`src/rtl/dmem_pkg.sv`:
```
// Shared types and constants for the data-memory port arbiter.
package dmem_pkg;

  localparam int ADDR_W = 3;
  localparam int DATA_W = 32;
  localparam int CNT_W  = 4;

  typedef enum logic {
    PORT_CORE = 1'b0,
    PORT_LOAD = 1'b1
  } port_e;

  typedef enum logic {
    RSP_IDLE   = 1'b0,
    RSP_ACTIVE = 1'b1
  } rsp_state_e;

endpackage

```
`src/rtl/dmem_starve_ctr.sv`:
```
// Saturating count of consecutive cycles the loader port lost arbitration.
module dmem_starve_ctr #(
  parameter int unsigned MAX_WAIT = 4,
  parameter int          CNT_W    = dmem_pkg::CNT_W
) (
  input  logic clk,
  input  logic rst,
  input  logic inc_i,
  input  logic clr_i,
  output logic at_limit_o
);

  localparam logic [CNT_W-1:0] LIMIT = CNT_W'(MAX_WAIT);

  logic [CNT_W-1:0] cnt_q;
  logic [CNT_W-1:0] cnt_d;

  always_comb begin
    cnt_d = cnt_q;
    if (clr_i) begin
      cnt_d = '0;
    end else if (inc_i && (cnt_q != LIMIT)) begin
      cnt_d = cnt_q + 1'b1;
    end
  end

  always_ff @(posedge clk or posedge rst) begin
    if (rst) begin
      cnt_q <= '0;
    end else begin
      cnt_q <= cnt_d;
    end
  end

  assign at_limit_o = (cnt_q == LIMIT);

endmodule

```
`src/rtl/dmem_port_arbiter.sv`:
```
// Two-port arbiter for a single-ported data memory with one-cycle read
// responses and a bounded-wait guarantee for the loader port.
module dmem_port_arbiter
  import dmem_pkg::*;
#(
  parameter int          ADDR_W   = dmem_pkg::ADDR_W,
  parameter int          DATA_W   = dmem_pkg::DATA_W,
  parameter int unsigned MAX_WAIT = 4
) (
  input  logic              clk,
  input  logic              rst,
  input  logic              req0_valid,
  input  logic              req0_we,
  input  logic [ADDR_W-1:0] req0_addr,
  input  logic [DATA_W-1:0] req0_wdata,
  output logic              req0_ready,
  input  logic              req1_valid,
  input  logic              req1_we,
  input  logic [ADDR_W-1:0] req1_addr,
  input  logic [DATA_W-1:0] req1_wdata,
  output logic              req1_ready,
  output logic              rsp0_valid,
  output logic [DATA_W-1:0] rsp0_rdata,
  output logic              rsp1_valid,
  output logic [DATA_W-1:0] rsp1_rdata,
  output logic              mem_re,
  output logic              mem_we,
  output logic [ADDR_W-1:0] mem_addr,
  output logic [DATA_W-1:0] mem_wdata,
  input  logic [DATA_W-1:0] mem_rdata
);

  logic gnt0;
  logic gnt1;
  logic accept;
  logic at_limit;

  rsp_state_e state_q, state_d;
  port_e      owner_q, owner_d;
  logic       was_read_q, was_read_d;

  // Loader wins when the core is idle or once it has waited MAX_WAIT cycles.
  always_comb begin
    gnt1   = !rst && req1_valid && (!req0_valid || at_limit);
    gnt0   = !rst && req0_valid && !gnt1;
    accept = gnt0 || gnt1;
  end

  assign req0_ready = gnt0;
  assign req1_ready = gnt1;

  dmem_starve_ctr #(
    .MAX_WAIT (MAX_WAIT),
    .CNT_W    (CNT_W)
  ) u_starve (
    .clk        (clk),
    .rst        (rst),
    .inc_i      (req1_valid && gnt0),
    .clr_i      (!req1_valid || gnt1),
    .at_limit_o (at_limit)
  );

  always_comb begin
    mem_re    = 1'b0;
    mem_we    = 1'b0;
    mem_addr  = '0;
    mem_wdata = '0;
    if (gnt1) begin
      mem_re    = !req1_we;
      mem_we    = req1_we;
      mem_addr  = req1_addr;
      mem_wdata = req1_wdata;
    end else if (gnt0) begin
      mem_re    = !req0_we;
      mem_we    = req0_we;
      mem_addr  = req0_addr;
      mem_wdata = req0_wdata;
    end
  end

  always_comb begin
    state_d    = RSP_IDLE;
    owner_d    = owner_q;
    was_read_d = was_read_q;
    if (accept) begin
      state_d    = RSP_ACTIVE;
      owner_d    = gnt1 ? PORT_LOAD : PORT_CORE;
      was_read_d = gnt1 ? !req1_we : !req0_we;
    end
  end

  always_ff @(posedge clk or posedge rst) begin
    if (rst) begin
      state_q    <= RSP_IDLE;
      owner_q    <= PORT_CORE;
      was_read_q <= 1'b0;
    end else begin
      state_q    <= state_d;
      owner_q    <= owner_d;
      was_read_q <= was_read_d;
    end
  end

  always_comb begin
    rsp0_valid = 1'b0;
    rsp1_valid = 1'b0;
    rsp0_rdata = '0;
    rsp1_rdata = '0;
    if (state_q == RSP_ACTIVE) begin
      if (owner_q == PORT_LOAD) begin
        rsp1_valid = 1'b1;
        rsp1_rdata = was_read_q ? mem_rdata : '0;
      end else begin
        rsp0_valid = 1'b1;
        rsp0_rdata = was_read_q ? mem_rdata : '0;
      end
    end
  end

endmodule
```
`config.mk`:
```
export PLATFORM = asap7
export DESIGN_NAME = dmem_port_arbiter
export DESIGN_NICKNAME = d
export VERILOG_FILES = /design/src/rtl/dmem_pkg.sv /design/src/rtl/dmem_starve_ctr.sv /design/src/rtl/dmem_port_arbiter.sv
export SDC_FILE = /design/constraint.sdc
export NUM_CORES = 1
export LEC_CHECK = 0
export BUFFER_PORTS_ARGS = -buffer_cell BUFx2_ASAP7_75t_R
export CAP_MARGIN = 0
export CORE_MARGIN = 1.2
export CORE_UTILIZATION = 38
export CORNER = TC
export CTS_BUF_LIST = BUFx8_ASAP7_75t_R
export DETAILED_ROUTE_END_ITERATION = 10
export GPL_TIMING_DRIVEN = 0
export PLACE_DENSITY = 0.84
export RECOVER_POWER = 50
export REMOVE_ABC_BUFFERS = 1
export SLEW_MARGIN = 30
export SYNTH_ARGS = -nofsm -noshare
export SYNTH_HDL_FRONTEND = slang
export SYNTH_SLANG_ARGS = --single-unit
export TNS_END_PERCENT = 30
```
`constraint.sdc`:
```
# times in ps, capacitances in fF
create_clock -name clk -period 330 [get_ports clk]
set_input_delay 49.5 -clock clk [delete_from_list [all_inputs] [get_ports clk]]
set_output_delay 49.5 -clock clk [all_outputs]
set_load 5 [all_outputs]
```
# Word level (Yosys, flattened, before mapping)
# Cells that the tools add are included.
# word_totals
register_bits	7
inputBits	108
word_cells	45
# classes
n_reduce_logical	16
n_eq_ne	2
n_addsub	1
muxes	22
# ops
op	n
32-bit 2-to-1 mux	7
1-bit 2-to-1 mux	11
4-bit 2-to-1 mux	2
1-bit logical AND	6
1-bit zero test	6
3-bit 2-to-1 mux	2
4-bit by 1-bit adder with 4-bit output (second input constant)	1
4-bit by 3-bit == test with 1-bit output (second input constant)	1
4-bit by 3-bit != test with 1-bit output (second input constant)	1
1-bit logical OR	3
2-bit nonzero test	1

# Depth between registers and ports, before layout
# Gate-level depths: netlist of run 1.
# depth
word_depth	9
ltp_mapped	6
mapped_depth_nobuf	5

# Hierarchy
# From an unflattened synthesis of run 1, not the netlist that was laid out.
# hier_totals
cells_unflattened	171
hier_area_um2	19.085
# modules_own_cells
mod	area_per_inst_um2	cells_per_inst	instances
dmem_port_arbiter	15.615	145	1
dmem_starve_ctr	3.470	26	1

# Worst setup path after synthesis of run 1
# OpenSTA, ideal clock, no wires.
# synth_path
kind	register to output
from	reg u_starve.cnt_q[1]
to	out mem_re
required_time_ps	280.5
n_path_buf	1
stages_incl_launch_ff	7
arrival_ps	213.4
slack_ps	67.1
path_cell_list	DFFASRHQNx1 > AND2x4 > AO31x2 > NAND2x2 > BUFx6f > INVx3 > AO21x1
# synth_between
elab_chain_len	7
# synth_lines
item	line_no	text
start: declaration	dmem_starve_ctr.sv:15	logic [CNT_W-1:0] cnt_q;
start signal: assignment	dmem_starve_ctr.sv:31	cnt_q <= cnt_d;
4-bit by 3-bit == test with 1-bit output (*)	dmem_starve_ctr.sv:35	assign at_limit_o = (cnt_q == LIMIT);
1-bit logical OR (*)	dmem_port_arbiter.sv:44	gnt1 = !rst && req1_valid && (!req0_valid || at_limit);
1-bit logical AND (*)	dmem_port_arbiter.sv:44	
named net req1_ready	dmem_port_arbiter.sv:21	output logic req1_ready,
1-bit zero test	dmem_port_arbiter.sv:45	gnt0 = !rst && req0_valid && !gnt1;
1-bit logical AND	dmem_port_arbiter.sv:45	
1-bit 2-to-1 mux	dmem_port_arbiter.sv:73	end else if (gnt0) begin
1-bit 2-to-1 mux (*)	dmem_port_arbiter.sv:68	if (gnt1) begin
end: declaration	dmem_port_arbiter.sv:26	output logic mem_re,
# Mark *: on every way through the listed nets, which the timed path passes. The rest lies on a longest branch.

# Worst setup path in the final report of run 1
# layout_path
from	reg u_starve.cnt_q[2]
to	out mem_wdata[13]
# layout_between
elab_chain_len	7
# layout_lines
item	line_no	text
4-bit by 3-bit == test with 1-bit output (*)	dmem_starve_ctr.sv:35	
1-bit logical OR (*)	dmem_port_arbiter.sv:44	
1-bit logical AND (*)	dmem_port_arbiter.sv:44	
1-bit zero test	dmem_port_arbiter.sv:45	
1-bit logical AND	dmem_port_arbiter.sv:45	
32-bit 2-to-1 mux	dmem_port_arbiter.sv:73	
32-bit 2-to-1 mux (*)	dmem_port_arbiter.sv:68	
end: declaration	dmem_port_arbiter.sv:29	output logic [DATA_W-1:0] mem_wdata,
# Mark *: on every way between the ends. The rest lies on a longest branch, timed or not.

==> results of run 1 <==
## where the power goes
part / internal [mW] / switching (mW) / leakage, nW / total [mW]
combinational: 0.0628 / 0.0849 / 42.0 / 0.148
sequential: 0.0185 / 0.00167 / 1.10 / 0.0202
clock: 0.0311 / 0.0100 / 0.742 / 0.0412
total: 0.112 / 0.0966 / 43.8 / 0.209
## logic make-up (layout without fill, tap and decap cells)
group	count (synthesis)	in the layout
AOI/OAI and AO/OA	47	49
DFF	7	7
and+or+nand+nor	151	153
other	1	7
buffers and inverters	44	245
xor gates and xnor gates	2	2
## stage by stage
stage,total power [mW],cells,cell area (um2)
final,0.209,521,43.0
after global routing,0.215,521,43.0
after detailed placement,0.162,498,40.0
after global placement,0.156,496,39.5
after CTS,0.207,514,42.3
after floorplan,0.103,226,22.3
## layout make-up
type / instances / area share [%]
clock buffer: 3 / 1.22
sequential: 7 / 6.17
timing repair buffer: 229 / 40.7
tie: 7 / 0.712
inverter: 12 / 1.59
tap: 58 / 3.93
multi-input combinational: 204 / 45.6
clock inverter: 1 / 0.102
## cell usage in the layout, fill, tap and decap left out, types with 2 or more instances in the layout
cell type and count:
BUFx8 3, TIEHIx1 7, AO21x1 16, INVx1 8, AO31x2 3, AND2x4 2, AO21x2 22, DFFASRHQNx1 7
XNOR2x2 2, AND2x2 6, BUFx2 212, NAND2x1 3, NAND2x2 2, AOI211x1 3, AND3x1 137, BUFx6f 3
BUFx12f 2, INVx2 2, BUFx3 11, OA21x2 2
## layer usage
layer | routed length (um) | part of all wire, % | track usage [%]
M2 | 348 | 32 | 22.4
M3 | 448 | 41 | 19.3
M4 | 210 | 19 | 7.19
M5 | 90 | 8.2 | 5.05
M6 | 0 | 0 | 0
M7 | 0 | 0 | 0
## worst max-delay path, cell delays in order (launching register included)
cell         delay (ps)
DFFASRHQNx1          63
INVx2                22
AO31x2               43
NAND2x2              16
BUFx3                30
AO21x2               30
BUFx2                27
## final timing paths
path	cells past startpoint	start	to	slack [ps]
setup / recovery	6	u_starve.cnt_q[2]	mem_wdata[13]	5
hold / removal	2	req1_we	was_read_q	29
setup reg to reg	6	u_starve.cnt_q[3]	was_read_q	110
hold reg to reg	1	owner_q	owner_q	64
max in group asynchronous	2	rst	was_read_q	265
min in group asynchronous	2	rst	u_starve.cnt_q[3]	35
## registers in the layout, indices dropped and copies added, names as in the netlist
register and cells:
state_q 1, u_starve.cnt_q 4, was_read_q 1, owner_q 1
## what timing repair did
item | CTS | global route
setup buffers | 9 | 6
pin swaps | 3 | 2
resized for setup | 7 | 3
gates cloned | 3 | 1
setup endpoints to repair | 72 | 38
==> impl_metrics.env, run 1 <==
export IMPL_status="completed"
export IMPL_ctsHoldBuffers=0
export IMPL_grtUsageTotal_pct=10.9
export IMPL_synthFlopType="DFFASRHQNx1"
export IMPL_die_w_um=10.6
export IMPL_skew_ps=0.678
export IMPL_hold_ws_ps=28.9
export IMPL_synth_top_area_share_pct=47.5
export IMPL_vias=3495
export IMPL_hpwl_um=833
export IMPL_ys_top_cells_by_area="AND3x1 (47%), DFFASRHQNx1 (11%), AO21x2 (8.9%)"
export IMPL_slew_viol_final=0
export IMPL_avgSynthCellArea_um2=0.100
export IMPL_area_growth_pct=70.3
export IMPL_num_antenna_cells=0
export IMPL_multi_input_area_um2=19.6
export IMPL_synth_xor_area_share_pct=1.27
export IMPL_power_density_nw_per_um2=4860
export IMPL_grt_overflow=0
export IMPL_cts_buffer_depth=2
export IMPL_io_pins=213
export IMPL_seqCellArea_um2=2.65
export IMPL_die_height_um=10.6
export IMPL_grt_first_pass_wirelength_um=1590
export IMPL_grt_max_degree=48
export IMPL_dp_worst_setup_slack_ps=-114
export IMPL_wire_per_inst_um=2.11
export IMPL_syn_area_um2=25.3
export IMPL_drtPass1Iterations=3
export IMPL_synth_comb_area_leader="simple AND/OR/NAND/NOR gates"
export IMPL_clock_latency_ps=41
export IMPL_worst_setup_path_end_kind="output port"
export IMPL_yosys_top_cells_count="AND3x1 (137), AO21x2 (22), BUFx2 (22)"
export IMPL_worst_pin_slew_ps=110
export IMPL_cts_tree="built"
export IMPL_ys_seq_elements=7
export IMPL_ant_nets=0
export IMPL_yosys_area_share_simple_pct=53.0
export IMPL_ir_worst_vdd_mv=1.59
export IMPL_synthAdderAreaFrac_pct=0
export IMPL_startpoint_type="flop"
export IMPL_drive_above_1_share_pct=60.0
export IMPL_ys_async_sr_fraction_pct=100
export IMPL_cts_buffers=3
export IMPL_initial_core_util_pct=39.8
export IMPL_yosysMostFrequentCell="AND3x1"
export IMPL_place_gp_congestion=0.551
export IMPL_cts_root_buf="BUFx8"
export IMPL_via_per_inst=6.71
export IMPL_synth_cells=252
export IMPL_htree_levels=1
export IMPL_yosysUniqueCellTypes=26
export IMPL_drtIter0Drc=131
export IMPL_setup_violations=0
export IMPL_postLayoutCoreUtil_pct=67.8
export IMPL_leakagePower_nw=43.8
export IMPL_setup_tns_final_ps=0
export IMPL_hold_viol_final=0
export IMPL_coreArea_um2=63.4
export IMPL_fmax_mhz=3070
export IMPL_rows=29
export IMPL_wl_um=1100
export IMPL_yosys_area_top_type="AND3x1"
export IMPL_nets=572
export IMPL_ys_seq_area_share_pct=10.5
export IMPL_fillers=377
export IMPL_crit_required_ps=281
export IMPL_clock_sinks=7
export IMPL_dieArea_um2=111
export IMPL_synth_compound_area_share_pct=20.0
export IMPL_port_buffers=212
export IMPL_slew_headroom_pct=65.7
export IMPL_cts_clk_slew_worst_paths_ps=10
export IMPL_hold_class="input pin to flop"
export IMPL_cp_arrival_ps=276
export IMPL_fin_ws_ps=4.57
export IMPL_layout_min_cycle_time_ps=325
export IMPL_crit_type="flop to output port"
export IMPL_drc_errors=0
export IMPL_grt_pass1_vias=3178
export IMPL_finalCritPeriodShare_pct=98.6
export IMPL_path_max_fanout=11
export IMPL_cap_violations=0
export IMPL_yosysWarnings=1
Note: power is estimated with default switching activity, not from simulation.
==> run 2, diff against run 1 <==
--- a/config.mk
+++ b/config.mk
@@ -8,12 +8,12 @@
 export BUFFER_PORTS_ARGS = -buffer_cell BUFx2_ASAP7_75t_R
 export CAP_MARGIN = 0
 export CORE_MARGIN = 1.2
-export CORE_UTILIZATION = 38
+export CORE_UTILIZATION = 41
 export CORNER = TC
 export CTS_BUF_LIST = BUFx8_ASAP7_75t_R
 export DETAILED_ROUTE_END_ITERATION = 10
 export GPL_TIMING_DRIVEN = 0
-export PLACE_DENSITY = 0.84
+export PLACE_DENSITY = 0.89
 export RECOVER_POWER = 50
 export REMOVE_ABC_BUFFERS = 1
 export SLEW_MARGIN = 30
==> constraint.sdc (replaced) <==
# times in ps, capacitances in fF
create_clock -name clk -period 395 [get_ports clk]
set_input_delay 59.25 -clock clk [delete_from_list [all_inputs] [get_ports clk]]
set_output_delay 59.25 -clock clk [all_outputs]
set_load 5 [all_outputs]
==> impl_metrics.env, run 2 (synthesis results as in run 1) <==
export IMPL_dp_cells=496
export IMPL_clock_latency_ps=42
export IMPL_pwr_share_seq_pct=9.8
export IMPL_cp_arrival_ps=321
export IMPL_slew_viol_final=0
export IMPL_fillers=328
export IMPL_power_density_nw_per_um2=4150
export IMPL_switching_power_mw=0.0794
export IMPL_crit_required_ps=336
export IMPL_via_per_inst=6.72
export IMPL_grtUsageTotal_pct=11.0
export IMPL_r2r_cells=5
export IMPL_layout_min_cycle_time_ps=380
export IMPL_hold_class="input pin to flop"
export IMPL_dp_worst_setup_slack_ps=-70.9
export IMPL_layout_common_cells="BUFx2 (211), AND3x1 (137), AO21x2 (22), AO21x1 (16), INVx1 (10)"
export IMPL_seqCellArea_um2=2.65
export IMPL_coreArea_um2=58.8
export IMPL_grt_overflow=0
export IMPL_area_growth_pct=62.4
export IMPL_drtIter0Drc=168
export IMPL_switching_share_pct=46.7
export IMPL_vias=3385
export IMPL_setup_tns_final_ps=0
export IMPL_instances_no_fill=504
export IMPL_fmax_mhz=2630
export IMPL_ant_nets=0
export IMPL_hold_ws_ps=37.6
export IMPL_dieArea_um2=105
export IMPL_worst_r2r_setup_slack_ps=146
export IMPL_wl_um=1040
export IMPL_cap_violations=0
export IMPL_critPathSlowestCell="DFFASRHQNx1"
export IMPL_hold_depth=2
export IMPL_rr_endpoint="was_read_q"
export IMPL_place_gp_congestion=0.558
export IMPL_worst_setup_path_end_kind="output port"
export IMPL_crit_type="flop to output port"
export IMPL_cts_clk_slew_worst_paths_ps=10
export IMPL_nets=557
export IMPL_p_clk_share_pct=20.5
export IMPL_top_register="u_starve.cnt_q"
export IMPL_internal_power_mw=0.0907
export IMPL_cts_root_buf="BUFx8"
export IMPL_largest_register_ffs=4
export IMPL_status="completed"
export IMPL_hpwl_um=833
export IMPL_hold_end="was_read_q"
export IMPL_skew_ps=0.730
export IMPL_slowest_delay_ps=69
export IMPL_clock_sinks=7
export IMPL_ctsHoldBuffers=0
export IMPL_io_pins=213
export IMPL_drc_errors=0
export IMPL_hold_viol_final=0
export IMPL_grt_first_pass_wirelength_um=1490
export IMPL_fin_ws_ps=15.0
export IMPL_startpoint_type="flop"
export IMPL_die_height_um=10.2
export IMPL_setup_violations=0
export IMPL_cts_tree="built"
export IMPL_cts_buffers=3
export IMPL_crit_path_cell_trace="AND2x4, AO31x2, NAND2x2, AO21x2, BUFx2"
export IMPL_hp_start="req1_we"
export IMPL_p_comb_share_pct=69.6
export IMPL_grt_pass1_vias=3085
export IMPL_finalCritPeriodShare_pct=96.2
export IMPL_r2r_start="u_starve.cnt_q[1]"
export IMPL_finalPower_mw=0.170
export IMPL_multi_input_area_um2=19.1
export IMPL_drtPass1Iterations=4
export IMPL_die_w_um=10.2
export IMPL_ir_worst_vdd_mv=1.47
export IMPL_initial_core_util_pct=43.0
export IMPL_grt_max_degree=48
export IMPL_path_max_fanout=21
export IMPL_rsz0062_at_grt="no"
export IMPL_worst_pin_slew_ps=203
export IMPL_layout_commonest_cell="BUFx2"
export IMPL_htree_levels=1
export IMPL_cts_buffer_depth=2
export IMPL_drive_above_1_share_pct=58.0
export IMPL_slew_headroom_pct=36.5
export IMPL_critPathTopFamily="compound AO/OA/AOI/OAI gates"
export IMPL_num_antenna_cells=0
export IMPL_leakagePower_nw=40.7
export IMPL_wire_per_inst_um=2.06
export IMPL_rows=28
export IMPL_port_buffers=212
export IMPL_crit_buf_inv=1
## run 2: changes by cell type in the layout (fill, tap and decap cells not counted), moves of 2 or more
cell	change
BUFx12f	-2
BUFx3	-9
INVx1	+2
INVx2	-2
## run 2: through the flow
stage	cell area [um2]	util (%)
floorplan	22.3	-
global placement	39.4	67.1
detailed placement	39.8	67.7
CTS	40.8	69.4
global route	41.0	69.8
finish	41.0	69.8
## run 2: final cells by class
type / instances / area share, %
Multi-Input combinational cell: 202 / 46.6
Timing Repair Buffer: 216 / 39.2
Sequential cell: 7 / 6.47
Tap cell: 56 / 3.98
Inverter: 12 / 1.56
Clock buffer: 3 / 1.28
Tie cell: 7 / 0.747
Clock inverter: 1 / 0.107
## run 2: metal layers
metal | GRT usage, % | up-vias | wire (um)
M1 | - | 1290 | -
M2 | 21.6 | 1648 | 286
M3 | 19.7 | 354 | 406
M4 | 8.39 | 93 | 245
M5 | 4.81 | 0 | 99
M6 | 0 | 0 | 0
M7 | 0 | - | 0
## run 2: worst max path at each step
stage	start	end	slack, ps	cells past startpoint
6_report	u_starve.cnt_q[1]	mem_wdata[16]	15	5
5_1_grt	u_starve.cnt_q[1]	mem_wdata[26]	4	5
4_1_cts	rst	mem_re	4	7
3_5_place_dp	req0_valid	mem_re	-71	7
3_3_place_gp	req0_valid	mem_re	-70	7
2_1_floorplan	u_starve.cnt_q[1]	mem_re	22	5
## run 2: worst register-to-register path, stage by stage, from the launching register on
cell and delay (ps):
DFFASRHQNx1 72, AND2x4 30, AO31x2 48, NAND2x2 45, INVx3 16, AOI221x1 17
## run 2: what timing repair did
action                     CTS  global route
resized for setup            2             1
setup endpoints to repair   39            24
setup buffers                0             2
cloned                       2             0
pin swaps                    1             1
## run 2: power groups by stage
stage	clock, mW	combinational [mW]	sequential, mW
final	0.0349	0.118	0.0167
after floorplan	0	0.0696	0.0168
after global placement	0	0.113	0.0168
after CTS	0.0352	0.118	0.0168
after global routing	0.0361	0.123	0.0168
after detailed placement	0	0.117	0.0170
